### src/rtl/lsu_arbiter_if.sv
// lsu_arbiter_if: requester and LSU side signals of the load/store arbiter.
//   slave  modport : arbiter view (requests and LSU read data in; acks, strobes out)
//   master modport : environment view (requesters plus LSU)
// Signals:
//   f_req/f_addr/f_ack/f_data             fetch requester handshake
//   d_req/d_op/d_addr/d_wdata/d_ack/d_rdata data requester handshake
//   lsu_a/lsu_d/lsu_re/lsu_we             LSU address, write byte, strobes
//   lsu_sp_en/lsu_sp_we/lsu_sp_d          stack-pointer select, update, direction
//   lsu_q/lsu_q1/lsu_q2                   LSU read bytes at a, a+1, a+2
//   busy                                  arbiter not idle
interface lsu_arbiter_if;
   localparam int unsigned AW = 16;
   localparam int unsigned BW = 8;
   localparam int unsigned FW = 24;

   logic          f_req;
   logic [AW-1:0] f_addr;
   logic          f_ack;
   logic [FW-1:0] f_data;

   logic          d_req;
   logic [1:0]    d_op;
   logic [AW-1:0] d_addr;
   logic [BW-1:0] d_wdata;
   logic          d_ack;
   logic [BW-1:0] d_rdata;

   logic [AW-1:0] lsu_a;
   logic [BW-1:0] lsu_d;
   logic          lsu_re;
   logic          lsu_we;
   logic          lsu_sp_en;
   logic          lsu_sp_we;
   logic          lsu_sp_d;
   logic [BW-1:0] lsu_q;
   logic [BW-1:0] lsu_q1;
   logic [BW-1:0] lsu_q2;

   logic          busy;

   modport slave (
      input  f_req, f_addr, d_req, d_op, d_addr, d_wdata,
      input  lsu_q, lsu_q1, lsu_q2,
      output f_ack, f_data, d_ack, d_rdata,
      output lsu_a, lsu_d, lsu_re, lsu_we, lsu_sp_en, lsu_sp_we, lsu_sp_d,
      output busy
   );

   modport master (
      output f_req, f_addr, d_req, d_op, d_addr, d_wdata,
      output lsu_q, lsu_q1, lsu_q2,
      input  f_ack, f_data, d_ack, d_rdata,
      input  lsu_a, lsu_d, lsu_re, lsu_we, lsu_sp_en, lsu_sp_we, lsu_sp_d,
      input  busy
   );
endinterface

### src/rtl/lsu_arbiter.sv
// lsu_arbiter: arbitrates a fetch port and a data port (load/store/push/pop)
// onto a single LSU. Fixed priority, data over fetch.
// Optional feature macro STARVE_GUARD_EN: after STARVE_LIMIT consecutive data
// grants made while fetch was waiting, fetch wins the next arbitration.
// Ports:
//   clk            rising-edge clock
//   rst            synchronous active-high reset; also blocks LSU writes at once
//   bus (slave)    requester handshakes, LSU strobes/data, busy
// Parameters:
//   STARVE_LIMIT   data grants tolerated before a pending fetch is forced
module lsu_arbiter #(
   parameter int unsigned STARVE_LIMIT = 4
) (
   input  logic         clk,
   input  logic         rst,
   lsu_arbiter_if.slave bus
);

   localparam int unsigned AW = 16;
   localparam int unsigned BW = 8;
   localparam int unsigned FW = 24;

   localparam logic [1:0] OP_LOAD  = 2'b00;
   localparam logic [1:0] OP_STORE = 2'b01;
   localparam logic [1:0] OP_PUSH  = 2'b10;
   localparam logic [1:0] OP_POP   = 2'b11;

   typedef enum logic [1:0] {
      S_IDLE  = 2'd0,
      S_DEC   = 2'd1,
      S_ISSUE = 2'd2,
      S_RESP  = 2'd3
   } state_t;

   // Captured operation kind; K_NONE is the reset value.
   typedef enum logic [2:0] {
      K_NONE  = 3'd0,
      K_FETCH = 3'd1,
      K_LOAD  = 3'd2,
      K_STORE = 3'd3,
      K_PUSH  = 3'd4,
      K_POP   = 3'd5
   } kind_t;

   // A limit of zero would force every fetch and starve data instead.
   if (STARVE_LIMIT == 0) begin : g_bad_limit
      $error("lsu_arbiter: STARVE_LIMIT must be at least 1");
   end

   state_t        state;
   state_t        state_nx;
   kind_t         cap_kind;
   logic [AW-1:0] cap_addr;
   logic [BW-1:0] cap_wdata;

   logic          grant_d_c;
   logic          grant_f_c;

   logic          f_ack_q;
   logic [FW-1:0] f_data_q;
   logic          d_ack_q;
   logic [BW-1:0] d_rdata_q;

   logic [AW-1:0] lsu_a_c;
   logic [BW-1:0] lsu_d_c;
   logic          lsu_re_c;
   logic          lsu_we_c;
   logic          lsu_sp_en_c;
   logic          lsu_sp_we_c;
   logic          lsu_sp_d_c;
   logic          busy_c;

   // Arbitration, only meaningful in IDLE.
`ifdef STARVE_GUARD_EN
   localparam int unsigned CNT_W = $clog2(STARVE_LIMIT + 1);

   logic [CNT_W-1:0] starve_cnt;
   logic             starve_hit_c;

   assign starve_hit_c = (starve_cnt == CNT_W'(STARVE_LIMIT));
   assign grant_d_c    = bus.d_req && !(starve_hit_c && bus.f_req);

   // Counts data grants that overtook a waiting fetch; any fetch grant resets it.
   always_ff @(posedge clk) begin
      if (rst) begin
         starve_cnt <= '0;
      end else if (state == S_IDLE) begin
         if (grant_f_c) begin
            starve_cnt <= '0;
         end else if (grant_d_c && bus.f_req) begin
            starve_cnt <= starve_cnt + CNT_W'(1);
         end
      end
   end
`else
   assign grant_d_c = bus.d_req;
`endif

   assign grant_f_c = bus.f_req && !grant_d_c;

   // State register.
   always_ff @(posedge clk) begin
      if (rst) begin
         state <= S_IDLE;
      end else begin
         state <= state_nx;
      end
   end

   // Next-state logic; pop takes an extra cycle to pre-decrement sp.
   always_comb begin
      state_nx = state;
      case (state)
         S_IDLE: begin
            if (grant_d_c) begin
               state_nx = (bus.d_op == OP_POP) ? S_DEC : S_ISSUE;
            end else if (grant_f_c) begin
               state_nx = S_ISSUE;
            end
         end
         S_DEC:   state_nx = S_ISSUE;
         S_ISSUE: state_nx = S_RESP;
         S_RESP:  state_nx = S_IDLE;
         default: state_nx = S_IDLE;
      endcase
   end

   // Capture the granted request so later input changes cannot disturb it.
   always_ff @(posedge clk) begin
      if (rst) begin
         cap_kind  <= K_NONE;
         cap_addr  <= '0;
         cap_wdata <= '0;
      end else if (state == S_IDLE) begin
         if (grant_d_c) begin
            case (bus.d_op)
               OP_LOAD:  cap_kind <= K_LOAD;
               OP_STORE: cap_kind <= K_STORE;
               OP_PUSH:  cap_kind <= K_PUSH;
               default:  cap_kind <= K_POP;
            endcase
            cap_addr  <= bus.d_addr;
            cap_wdata <= bus.d_wdata;
         end else if (grant_f_c) begin
            cap_kind  <= K_FETCH;
            cap_addr  <= bus.f_addr;
            cap_wdata <= '0;
         end
      end
   end

   // LSU strobes from state and captured registers only.
   always_comb begin
      lsu_a_c     = '0;
      lsu_d_c     = '0;
      lsu_re_c    = 1'b0;
      lsu_we_c    = 1'b0;
      lsu_sp_en_c = 1'b0;
      lsu_sp_we_c = 1'b0;
      lsu_sp_d_c  = 1'b0;
      busy_c      = (state != S_IDLE);
      case (state)
         S_DEC: begin
            lsu_sp_en_c = 1'b1;
            lsu_sp_we_c = 1'b1;
            lsu_sp_d_c  = 1'b0;
         end
         S_ISSUE: begin
            case (cap_kind)
               K_FETCH, K_LOAD: begin
                  lsu_re_c = 1'b1;
                  lsu_a_c  = cap_addr;
               end
               K_STORE: begin
                  lsu_we_c = 1'b1;
                  lsu_a_c  = cap_addr;
                  lsu_d_c  = cap_wdata;
               end
               K_PUSH: begin
                  // Write at sp, then post-increment.
                  lsu_sp_en_c = 1'b1;
                  lsu_we_c    = 1'b1;
                  lsu_sp_we_c = 1'b1;
                  lsu_sp_d_c  = 1'b1;
                  lsu_d_c     = cap_wdata;
               end
               K_POP: begin
                  lsu_sp_en_c = 1'b1;
                  lsu_re_c    = 1'b1;
               end
               default: ;
            endcase
         end
         default: ;
      endcase
      // Writes are blocked the moment reset is seen, even mid-operation.
      if (rst) begin
         lsu_we_c    = 1'b0;
         lsu_sp_we_c = 1'b0;
      end
   end

   // Response capture and single-cycle ack pulses; data holds between acks.
   always_ff @(posedge clk) begin
      if (rst) begin
         f_ack_q   <= 1'b0;
         d_ack_q   <= 1'b0;
         f_data_q  <= '0;
         d_rdata_q <= '0;
      end else begin
         f_ack_q <= 1'b0;
         d_ack_q <= 1'b0;
         if (state == S_RESP) begin
            if (cap_kind == K_FETCH) begin
               f_data_q <= {bus.lsu_q2, bus.lsu_q1, bus.lsu_q};
               f_ack_q  <= 1'b1;
            end else begin
               d_ack_q <= 1'b1;
               if ((cap_kind == K_LOAD) || (cap_kind == K_POP)) begin
                  d_rdata_q <= bus.lsu_q;
               end
            end
         end
      end
   end

   assign bus.f_ack     = f_ack_q;
   assign bus.f_data    = f_data_q;
   assign bus.d_ack     = d_ack_q;
   assign bus.d_rdata   = d_rdata_q;
   assign bus.lsu_a     = lsu_a_c;
   assign bus.lsu_d     = lsu_d_c;
   assign bus.lsu_re    = lsu_re_c;
   assign bus.lsu_we    = lsu_we_c;
   assign bus.lsu_sp_en = lsu_sp_en_c;
   assign bus.lsu_sp_we = lsu_sp_we_c;
   assign bus.lsu_sp_d  = lsu_sp_d_c;
   assign bus.busy      = busy_c;

endmodule
### src/flat_wrapper.sv
// flat-port wrapper written by rule: the top's interface ports become plain ports
module lsu_arbiter_flat 
#(
   parameter int unsigned STARVE_LIMIT = 4
)
  (clk, rst, bus_f_req, bus_f_addr, bus_d_req, bus_d_op, bus_d_addr, bus_d_wdata, bus_lsu_q, bus_lsu_q1, bus_lsu_q2, bus_f_ack, bus_f_data, bus_d_ack, bus_d_rdata, bus_lsu_a, bus_lsu_d, bus_lsu_re, bus_lsu_we, bus_lsu_sp_en, bus_lsu_sp_we, bus_lsu_sp_d, bus_busy);
  lsu_arbiter_if bus_i ();
  input  logic clk;
  input  logic rst;
  input wire logic [$bits(bus_i.f_req)-1:0] bus_f_req;
  input wire logic [$bits(bus_i.f_addr)-1:0] bus_f_addr;
  input wire logic [$bits(bus_i.d_req)-1:0] bus_d_req;
  input wire logic [$bits(bus_i.d_op)-1:0] bus_d_op;
  input wire logic [$bits(bus_i.d_addr)-1:0] bus_d_addr;
  input wire logic [$bits(bus_i.d_wdata)-1:0] bus_d_wdata;
  input wire logic [$bits(bus_i.lsu_q)-1:0] bus_lsu_q;
  input wire logic [$bits(bus_i.lsu_q1)-1:0] bus_lsu_q1;
  input wire logic [$bits(bus_i.lsu_q2)-1:0] bus_lsu_q2;
  output wire logic [$bits(bus_i.f_ack)-1:0] bus_f_ack;
  output wire logic [$bits(bus_i.f_data)-1:0] bus_f_data;
  output wire logic [$bits(bus_i.d_ack)-1:0] bus_d_ack;
  output wire logic [$bits(bus_i.d_rdata)-1:0] bus_d_rdata;
  output wire logic [$bits(bus_i.lsu_a)-1:0] bus_lsu_a;
  output wire logic [$bits(bus_i.lsu_d)-1:0] bus_lsu_d;
  output wire logic [$bits(bus_i.lsu_re)-1:0] bus_lsu_re;
  output wire logic [$bits(bus_i.lsu_we)-1:0] bus_lsu_we;
  output wire logic [$bits(bus_i.lsu_sp_en)-1:0] bus_lsu_sp_en;
  output wire logic [$bits(bus_i.lsu_sp_we)-1:0] bus_lsu_sp_we;
  output wire logic [$bits(bus_i.lsu_sp_d)-1:0] bus_lsu_sp_d;
  output wire logic [$bits(bus_i.busy)-1:0] bus_busy;
  assign bus_i.f_req = bus_f_req;
  assign bus_i.f_addr = bus_f_addr;
  assign bus_i.d_req = bus_d_req;
  assign bus_i.d_op = bus_d_op;
  assign bus_i.d_addr = bus_d_addr;
  assign bus_i.d_wdata = bus_d_wdata;
  assign bus_i.lsu_q = bus_lsu_q;
  assign bus_i.lsu_q1 = bus_lsu_q1;
  assign bus_i.lsu_q2 = bus_lsu_q2;
  assign bus_f_ack = bus_i.f_ack;
  assign bus_f_data = bus_i.f_data;
  assign bus_d_ack = bus_i.d_ack;
  assign bus_d_rdata = bus_i.d_rdata;
  assign bus_lsu_a = bus_i.lsu_a;
  assign bus_lsu_d = bus_i.lsu_d;
  assign bus_lsu_re = bus_i.lsu_re;
  assign bus_lsu_we = bus_i.lsu_we;
  assign bus_lsu_sp_en = bus_i.lsu_sp_en;
  assign bus_lsu_sp_we = bus_i.lsu_sp_we;
  assign bus_lsu_sp_d = bus_i.lsu_sp_d;
  assign bus_busy = bus_i.busy;
  lsu_arbiter #(.STARVE_LIMIT(STARVE_LIMIT)) u_core (.clk(clk), .rst(rst), .bus(bus_i));
endmodule
### config.mk
export PLATFORM = ihp-sg13g2
export DESIGN_NAME = lsu_arbiter_flat
export DESIGN_NICKNAME = d
export VERILOG_FILES = /design/src/rtl/lsu_arbiter_if.sv /design/src/rtl/lsu_arbiter.sv /design/src/flat_wrapper.sv
export SDC_FILE = /design/constraint.sdc
export NUM_CORES = 1
export LEC_CHECK = 0
export ABC_AREA = 1
export ABC_CLOCK_PERIOD_IN_PS = 1000
export BUFFER_PORTS_ARGS = -buffer_cell sg13g2_buf_2
export CORE_AREA = 25 25 157 121
export CTS_CLUSTER_DIAMETER = 30
export DETAILED_ROUTE_END_ITERATION = 7
export DIE_AREA = 0 0 182 146
export PLACE_DENSITY = 0.85
export RECOVER_POWER = 50
export SLEW_MARGIN = 20
export SYNTH_ARGS = -nofsm -noshare
export SYNTH_HDL_FRONTEND = slang
export SYNTH_SLANG_ARGS = --single-unit
### constraint.sdc
create_clock -name clk -period 1 [get_ports clk]
set_input_delay 0.2 -clock clk [delete_from_list [all_inputs] [get_ports clk]]
set_output_delay 0.2 -clock clk [all_outputs]
set_load 0.01 [all_outputs]
Yosys cells after proc, flatten, opt, wreduce, memory -nomap -nowiden
Index checks and enable logic that the tools add are counted.

storage, ports and cells
  bits of input ports = 70
  word-level logic and storage cells = 65
  register bits = 63

operators by class
  reductions and logical operators = 15
  bitwise operators = 2
  equal/unequal tests = 12
  mux-type cells = 28

operators by type and width
  operator                                                number
  2-to-1 mux 16 bit                                       4
  2-to-1 mux 8 bit                                        4
  2-to-1 mux 1 bit                                        11
  one-hot mux 3 bit (3 select lines)                      1
  equality test 2 bit (second input constant)             4
  one-hot mux 2 bit (4 select lines)                      1
  equality test 3 x 2 -> 1 bit (second input constant)    2
  equality test 3 bit (second input constant)             2
  2-to-1 mux 2 bit                                        3
  2-to-1 mux 3 bit                                        2
  OR reduction 2 bit                                      3
  OR reduction 3 bit                                      2
  equality test 2 x 1 -> 1 bit (second input constant)    2
  zero test 2 bit                                         2
  one-hot mux 1 bit (2 select lines)                      2
  AND reduction 2 bit                                     2
  nonzero test 2 bit                                      2
  equality test 3 x 1 -> 1 bit (second input constant)    1
  inequality test 3 x 2 -> 1 bit (second input constant)  1
  AND reduction 3 bit                                     1
  NOT 1 bit                                               2
  logical AND 1 bit                                       1
  zero test 1 bit                                         1
  logical OR 1 bit                                        1

Depth between registers and ports, before layout
Gate-level depths: netlist of the first run.

  word-level depth = 5
  depth in mapped cells = 7
  depth with buffers taken out = 6

Worst setup path after synthesis of the first run
OpenSTA, ideal clock, no wires.

  path type = flip-flop to output port
  start point = register u_core.state[1]
  end point = output port bus_lsu_d[0]
  data arrival time = 0.728 ns
  slack = 0.072 ns
  required time = 0.800 ns
  buffers on the path = 0
  stages on the path, launching flop included = 7
  cell sequence = dfrbpq_1 inv_1 nor2_2 inv_1 nor4_1 nor2_2 nor2b_1

on the way
  longest elaborated chain between the ends = 2

RTL lines
  what                      line                text
  start: declaration        lsu_arbiter.sv:50   state_t state;
  start signal: assignment  lsu_arbiter.sv:106  state <= state_nx;
  equality test 2 bit       lsu_arbiter.sv:162  case (state)
  2-to-1 mux 8 bit          lsu_arbiter.sv:162
  end: declaration          flat_wrapper.sv:24  output wire logic [$bits(bus_i.lsu_d)-1:0] bus_lsu_d;

Every way passes these cells.

Worst setup path after layout of the first run
  start point = register u_core.state[1]
  end point = output port bus_lsu_a[14]

on the way
  longest elaborated chain between the ends = 2

RTL lines
  what                 line                text
  equality test 2 bit  lsu_arbiter.sv:162
  2-to-1 mux 16 bit    lsu_arbiter.sv:162
  end: declaration     flat_wrapper.sv:23  output wire logic [$bits(bus_i.lsu_a)-1:0] bus_lsu_a;

Every way passes these cells.

==> out/qor.txt, run 1 <==
Cell Rows -> 25
Final Wtd Congestion -> 0.579
final net count -> 721
area leader, netlist -> dfrbpq_1
share of the synthesized area in the top cell type -> 0.518
Post-Syn Area per Cell -> 15.4 sq um
outcome -> complete, but fails checks
clock sinks -> 63
Mapped Area -> 5950 sq um
violated checks -> fanout limit, setup timing
Detail Route Antenna Nets -> 0
r2r startpoint -> u_core.cap_kind[1]$_SDFFE_PP0P_
Critical Path AT -> 1170 ps
critical path class -> flop to output pin
RSZ-0062 raised after global routing -> true
first-pass GRT wire length -> 22300 microns
leakage power -> 294 nW
period utilization -> 1.37
CTS H-tree depth -> 4
Max Freq -> 0.730 GHz
top cells by area, synth -> dfrbpq_1, nor2_1, nor3_2, o21ai_1, inv_1
Total Power -> 6.32 mW
Final HPWL DP -> 12100 microns
initial DRC count -> 205
routed wire length -> 15100 microns
antenna violations before repair -> 0
worst-path maximum fanout -> 7
Final Critical Period -> 1370 ps
Slew Limit Fails -> 0
share of layout cells above drive strength 1 -> 0.422
Clock Path Buffers -> 2
Area growth, synth to finish -> 48.0%
post-place setup slack -> -228 ps
# diodes -> 0
total track usage -> 0.0749
Hold Path Origin -> bus_lsu_q2[5]
Tapcell Cnt -> 0
WHS -> 53.6 ps
Crit. End Element -> output pin
Area after DPL -> 7830 sq um
Die Width -> 182 microns
#FFs+latches synth -> 63
io pins -> 134
core area -> 12400 sq um
largest net degree at the start of global routing -> 17
fin area -> 8810 sq um
max-fanout violation count -> 1
Slew @ Worst Pin -> 255 ps
Synth Flop Type -> dfrbpq_1
starting density of the core -> 0.479
Fin Setup TNS -> -10480 ps
DRC -> 0
Final Skew -> 4.49 ps
wire per inst -> 23.3 microns
final setup margin -> -369 ps
CTS tree -> built
post-synthesis sequential area ratio -> 0.518
Port Buf Inserts -> 133
synth unique cells -> 24
startpoint type of the worst setup path -> flop
setup violators final -> 59
Max-Slew Margin vs Limit -> 0.898
vias in the first global route -> 3330
CTS root buf -> buf_4
clock latency on the worst-skew pair -> 330 ps
count leader, synth -> dfrbpq_1
VDD IR max -> 0.00936 V
vias per cell -> 4.92
Pre-antenna DRT Iters -> 4
Die Y -> 146 microns
CTS clock-pin slew for the worst setup and hold paths -> 30 ps
DR vias -> 3199
die area -> 26600 sq um
Ys Warns -> 1
CP Launch Point -> u_core.state[1]$_SDFFE_PP0P_
gr ovfl total -> 0
# hold bufs at CTS -> 0
pwr dens -> 717 nW/um^2
max-cap violations -> 0
instance count of the mapped netlist -> 386
Critical Path RT -> 800 ps
final hold viol count -> 0
Commonest cells post-synth -> dfrbpq_1, nor2_1, inv_1
Worst Hold Class -> input port to flop
# fillers -> 576
total CTS buffers -> 17
layer usage:
layer | vias up | track usage | routed length [microns]
Metal1 | 1745 | - | -
Metal2 | 1392 | 0.175 | 7820
Metal3 | 62 | 0.129 | 7040
Metal4 | 0 | 0 | 285
Metal5 | - | 0 | 0
state kept, by name (all words and copies together), names as in the netlist:
signal              count
u_core.bus.d_rdata      8
u_core.cap_kind         3
u_core.state            2
u_core.bus.d_ack        1
u_core.cap_addr        16
u_core.cap_wdata        8
u_core.bus.f_ack        1
u_core.bus.f_data      24
repair_timing:
item | CTS | global route
setup buffers | 12 | 10
gates resized for setup | 26 | 76
setup endpoints to repair | 65 | 87
cloned | 0 | 0
pin swaps | 3 | 12
layout by cell type, fill, tap and decap left out, types with 10 or more instances in the layout:
cell type and n:
a21oi_1 16, buf_8 31, buf_2 130, nand2_1 25, nor3_2 22, nand3_1 11, buf_1 53, inv_1 48
nor2b_2 10, dfrbpq_1 58, tiehi 63, a22oi_1 10, o21ai_1 34, nor2_1 31, nor2_2 53
layout make-up:
type | instances | area [sq um] | share of cell area
Timing Repair Buffer | 205 | 2050 | 0.233
Multi-Input combinational cell | 247 | 2480 | 0.282
Clock inverter | 1 | 5.44 | 0.000618
Sequential cell | 63 | 3100 | 0.351
Tie cell | 63 | 457 | 0.0519
Clock buffer | 17 | 392 | 0.0445
Inverter | 54 | 328 | 0.0373
worst paths after layout:
check / to / slack, ps / depth (start not counted)
worst min-delay path: u_core.bus.f_data[21]$_SDFFE_PP0P_ / 50 / 3
worst max-delay path: bus_lsu_a[14] / -370 / 7
worst min register to register: u_core.cap_addr[4]$_SDFFE_PP0P_ / 300 / 2
worst max register to register: u_core.bus.f_data[21]$_SDFFE_PP0P_ / -50 / 9
cell families after synthesis:
logic type             count (synthesis)  share of synthesized area
buffers and inverters                 75                     0.0936
AOI/OAI and AO/OA                     62                     0.0975
DFF                                   63                      0.518
and+or+nand+nor                      185                      0.289
other                                  1                    0.00122
metrics by stage:
| step | utilization | cells |
|---|---|---|
| after floorplan | - | 448 |
| after global placement | 0.630 | 614 |
| after detailed placement | 0.630 | 615 |
| after CTS | 0.676 | 643 |
| after global routing | 0.709 | 650 |
| final | 0.709 | 650 |
worst max-delay path: stages, from the launching register on:
cell and delay (ps):
dfrbpq_2 190, inv_2 30, nor2_2 100, buf_1 100, nand2_2 140, buf_8 130, nor2_2 60, buf_2 90
where the power goes:
part           internal (mW)  total, mW  switching [mW]
clock                   1.21       1.91           0.700
combinational          0.353      0.780           0.427
sequential              3.60       3.64          0.0385
Note: power is estimated with default switching activity, not from simulation.
==> run 2, diff against run 1 <==
--- a/constraint.sdc
+++ b/constraint.sdc
@@ -3,2 +3,2 @@
 set_output_delay 0.2 -clock clk [all_outputs]
-set_load 0.01 [all_outputs]
+set_load 0.1 [all_outputs]
==> out/qor.txt, run 2 (same netlist as run 1, synthesis figures left out) <==
Slew Limit Fails -> 0 (unchanged)
Flop pwr share -> 0.519 (-0.056)
CTS root buf -> buf_4
vias per cell -> 5.23 (+6.2%)
R2R cell count -> 7 (-2)
violated checks -> fanout limit, setup timing
Int Power -> 5.47 mW (+6.0%)
total CTS buffers -> 17 (unchanged)
clock latency on the worst-skew pair -> 330 ps (about the same)
Multi-input gate area -> 2530 sq um (+1.7%)
r2r startpoint -> u_core.state[1]$_SDFFE_PP0P_
Hold Path Origin -> bus_lsu_q2[4]
largest net degree at the start of global routing -> 17 (unchanged)
antenna violations before repair -> 0 (unchanged)
DR vias -> 3540 (+11%)
Total Power -> 7.02 mW (+11%)
Crit. End Element -> output pin
Cell Rows -> 25 (unchanged)
Final Wtd Congestion -> 0.589 (+1.7%)
Slew @ Worst Pin -> 230 ps (-25.3 ps)
share of layout cells above drive strength 1 -> 0.453 (+0.0319)
CP most frequent cell -> nor2_2
io pins -> 134 (unchanged)
Pre-antenna DRT Iters -> 4 (unchanged)
Fin Setup TNS -> -15390 ps (-4910 ps)
Detail Route Antenna Nets -> 0 (unchanged)
startpoint type of the worst setup path -> flop
VDD IR max -> 0.0102 V (+9.0%)
starting density of the core -> 0.479 (unchanged)
CTS tree -> built
Clock Path Buffers -> 2 (unchanged)
final net count -> 734 (+1.8%)
CTS clock-pin slew for the worst setup and hold paths -> 30 ps (about the same)
Largest register FFs -> 24 (unchanged)
Die Width -> 182 microns (unchanged)
Die Y -> 146 microns (unchanged)
r2r setup slk -> -130 ps (-80 ps)
final setup margin -> -439 ps (-69.3 ps)
Max-Slew Margin vs Limit -> 0.908 (+0.0101)
DRC -> 0 (unchanged)
Critical Path AT -> 1240 ps (+70 ps)
Final HPWL DP -> 13100 microns (+8.0%)
crit-path max cell delay -> 190 ps (about the same)
Critical Path RT -> 800 ps (about the same)
Port Buf Inserts -> 133 (unchanged)
outcome -> complete, but fails checks
CP max stage cell -> dfrbpq_2
CP Launch Point -> u_core.state[1]$_SDFFE_PP0P_
clock sinks -> 63 (unchanged)
most frequent cells in the layout -> buf_2, tiehi, dfrbpq_1
Tapcell Cnt -> 0 (unchanged)
max-fanout violation count -> 1 (unchanged)
vias in the first global route -> 3752 (+13%)
part of the power in combinational logic -> 0.171 (+0.048)
RSZ-0062 raised after global routing -> true
reg2reg end -> u_core.cap_addr[14]$_SDFFE_PP0P_
hold path depth -> 3 (unchanged)
switch share -> 0.221 (+0.0367)
# hold bufs at CTS -> 0 (unchanged)
leading cell type in the layout, fill and taps excluded -> buf_2
Final Critical Period -> 1440 ps (+69.3 ps)
Area growth, synth to finish -> 72.6%
Final Skew -> 6.29 ps (+1.81 ps)
power share of the clock group -> 0.311 (+0.010)
# diodes -> 0 (unchanged)
CP cell instances -> inv_2 -> nor2_2 -> nand4_1 -> buf_2 -> inv_4 -> nor2_2 -> buf_8 -> nor2b_2 -> buf_16
initial DRC count -> 355 (+73%)
gr ovfl total -> 0 (unchanged)
period utilization -> 1.44 (+0.0693)
die area -> 26600 sq um (unchanged)
Worst Hold Class -> input port to flop
core area -> 12400 sq um (unchanged)
CTS H-tree depth -> 4 (unchanged)
Reg area -> 3090 sq um (about the same)
CP Capture Point -> bus_lsu_d[7]
routed wire length -> 18200 microns (+20%)
max-cap violations -> 0 (unchanged)
first-pass GRT wire length -> 26600 microns (+20%)
final hold viol count -> 0 (unchanged)
wire per inst -> 26.8 microns (+15%)
leakage power -> 260 nW (-11%)
setup violators final -> 88 (+49%)
Max Freq -> 0.695 GHz (-4.8%)
# fillers -> 420 (-27%)
pwr dens -> 683 nW/um^2 (-4.8%)
worst-path maximum fanout -> 4 (-3)
critical path class -> flop to output pin
NetSw -> 1.55 mW (+33%)
total track usage -> 0.0896 (+0.0147)
==> run 2: cell count changes in the layout (fill, tap and decap cells not counted), sizes merged <==
cell and delta:
buf +27
==> run 2: timing repair <==
item	4_1_cts	5_1_grt
setup buffers	35	10
pin swaps	13	17
endpoints found under the setup margin	72	109
gates resized for setup	45	54
hold endpoints to repair	0	0
==> run 2: power groups by stage <==
stage | Combinational [mW] | Sequential, mW | Clock, mW
finish | 1.20 | 3.64 | 2.18
global route | 1.28 | 3.64 | 2.34
CTS | 1.10 | 3.63 | 2.18
detailed placement | 0.973 | 3.67 | 0
global placement | 0.937 | 3.66 | 0
floorplan | 0.487 | 3.73 | 0
==> run 2: cell type report <==
class | count | area share
repair buffers | 218 | 0.327
multi-input cells | 247 | 0.246
inverters | 54 | 0.0328
tie cells | 63 | 0.0445
flip-flops and latches | 63 | 0.301
clock buffers | 31 | 0.0480
clock inverters | 1 | 0.000530
==> run 2: per-layer routing <==
layer / part of all wire / vias to the layer above / routed length [microns] / global-route usage
Metal1: - / 1786 / - / -
Metal2: 0.53 / 1641 / 9610 / 0.223
Metal3: 0.43 / 109 / 7890 / 0.142
Metal4: 0.035 / 4 / 634 / 0.00320
Metal5: 0.0017 / - / 31 / 0
==> run 2: worst max-delay path: cells and delay by family (launching register included) <==
kind                   cells  cell delay, ps
and+or+nand+nor            4             330
buffers and inverters      5             390
DFF                        1             190
==> run 2: worst min path at each step <==
stage | endpoint | slack (ps)
after CTS | u_core.bus.f_data[11]$_SDFFE_PP0P_ | 40
after global placement | u_core.cap_addr[2]$_SDFFE_PP0P_ | 280
after detailed placement | u_core.cap_addr[0]$_SDFFE_PP0P_ | 280
after floorplan | u_core.cap_addr[15]$_SDFFE_PP0P_ | 270
after global routing | u_core.bus.f_data[11]$_SDFFE_PP0P_ | 20
final | u_core.bus.f_data[20]$_SDFFE_PP0P_ | 60
==> run 2: through the flow <==
stage	instance area, sq um	hold slack [ps]	setup WS (ps)	utilization	std cells
5_1_grt	10300	16.0	-530	0.827	677
3_3_place_gp	9020	278	-80.2	0.726	618
6_report	10300	55.7	-439	0.827	677
4_1_cts	10000	41.9	-471	0.807	684
2_1_floorplan	6500	269	-355	-	448
3_5_place_dp	9030	283	-155	0.727	619
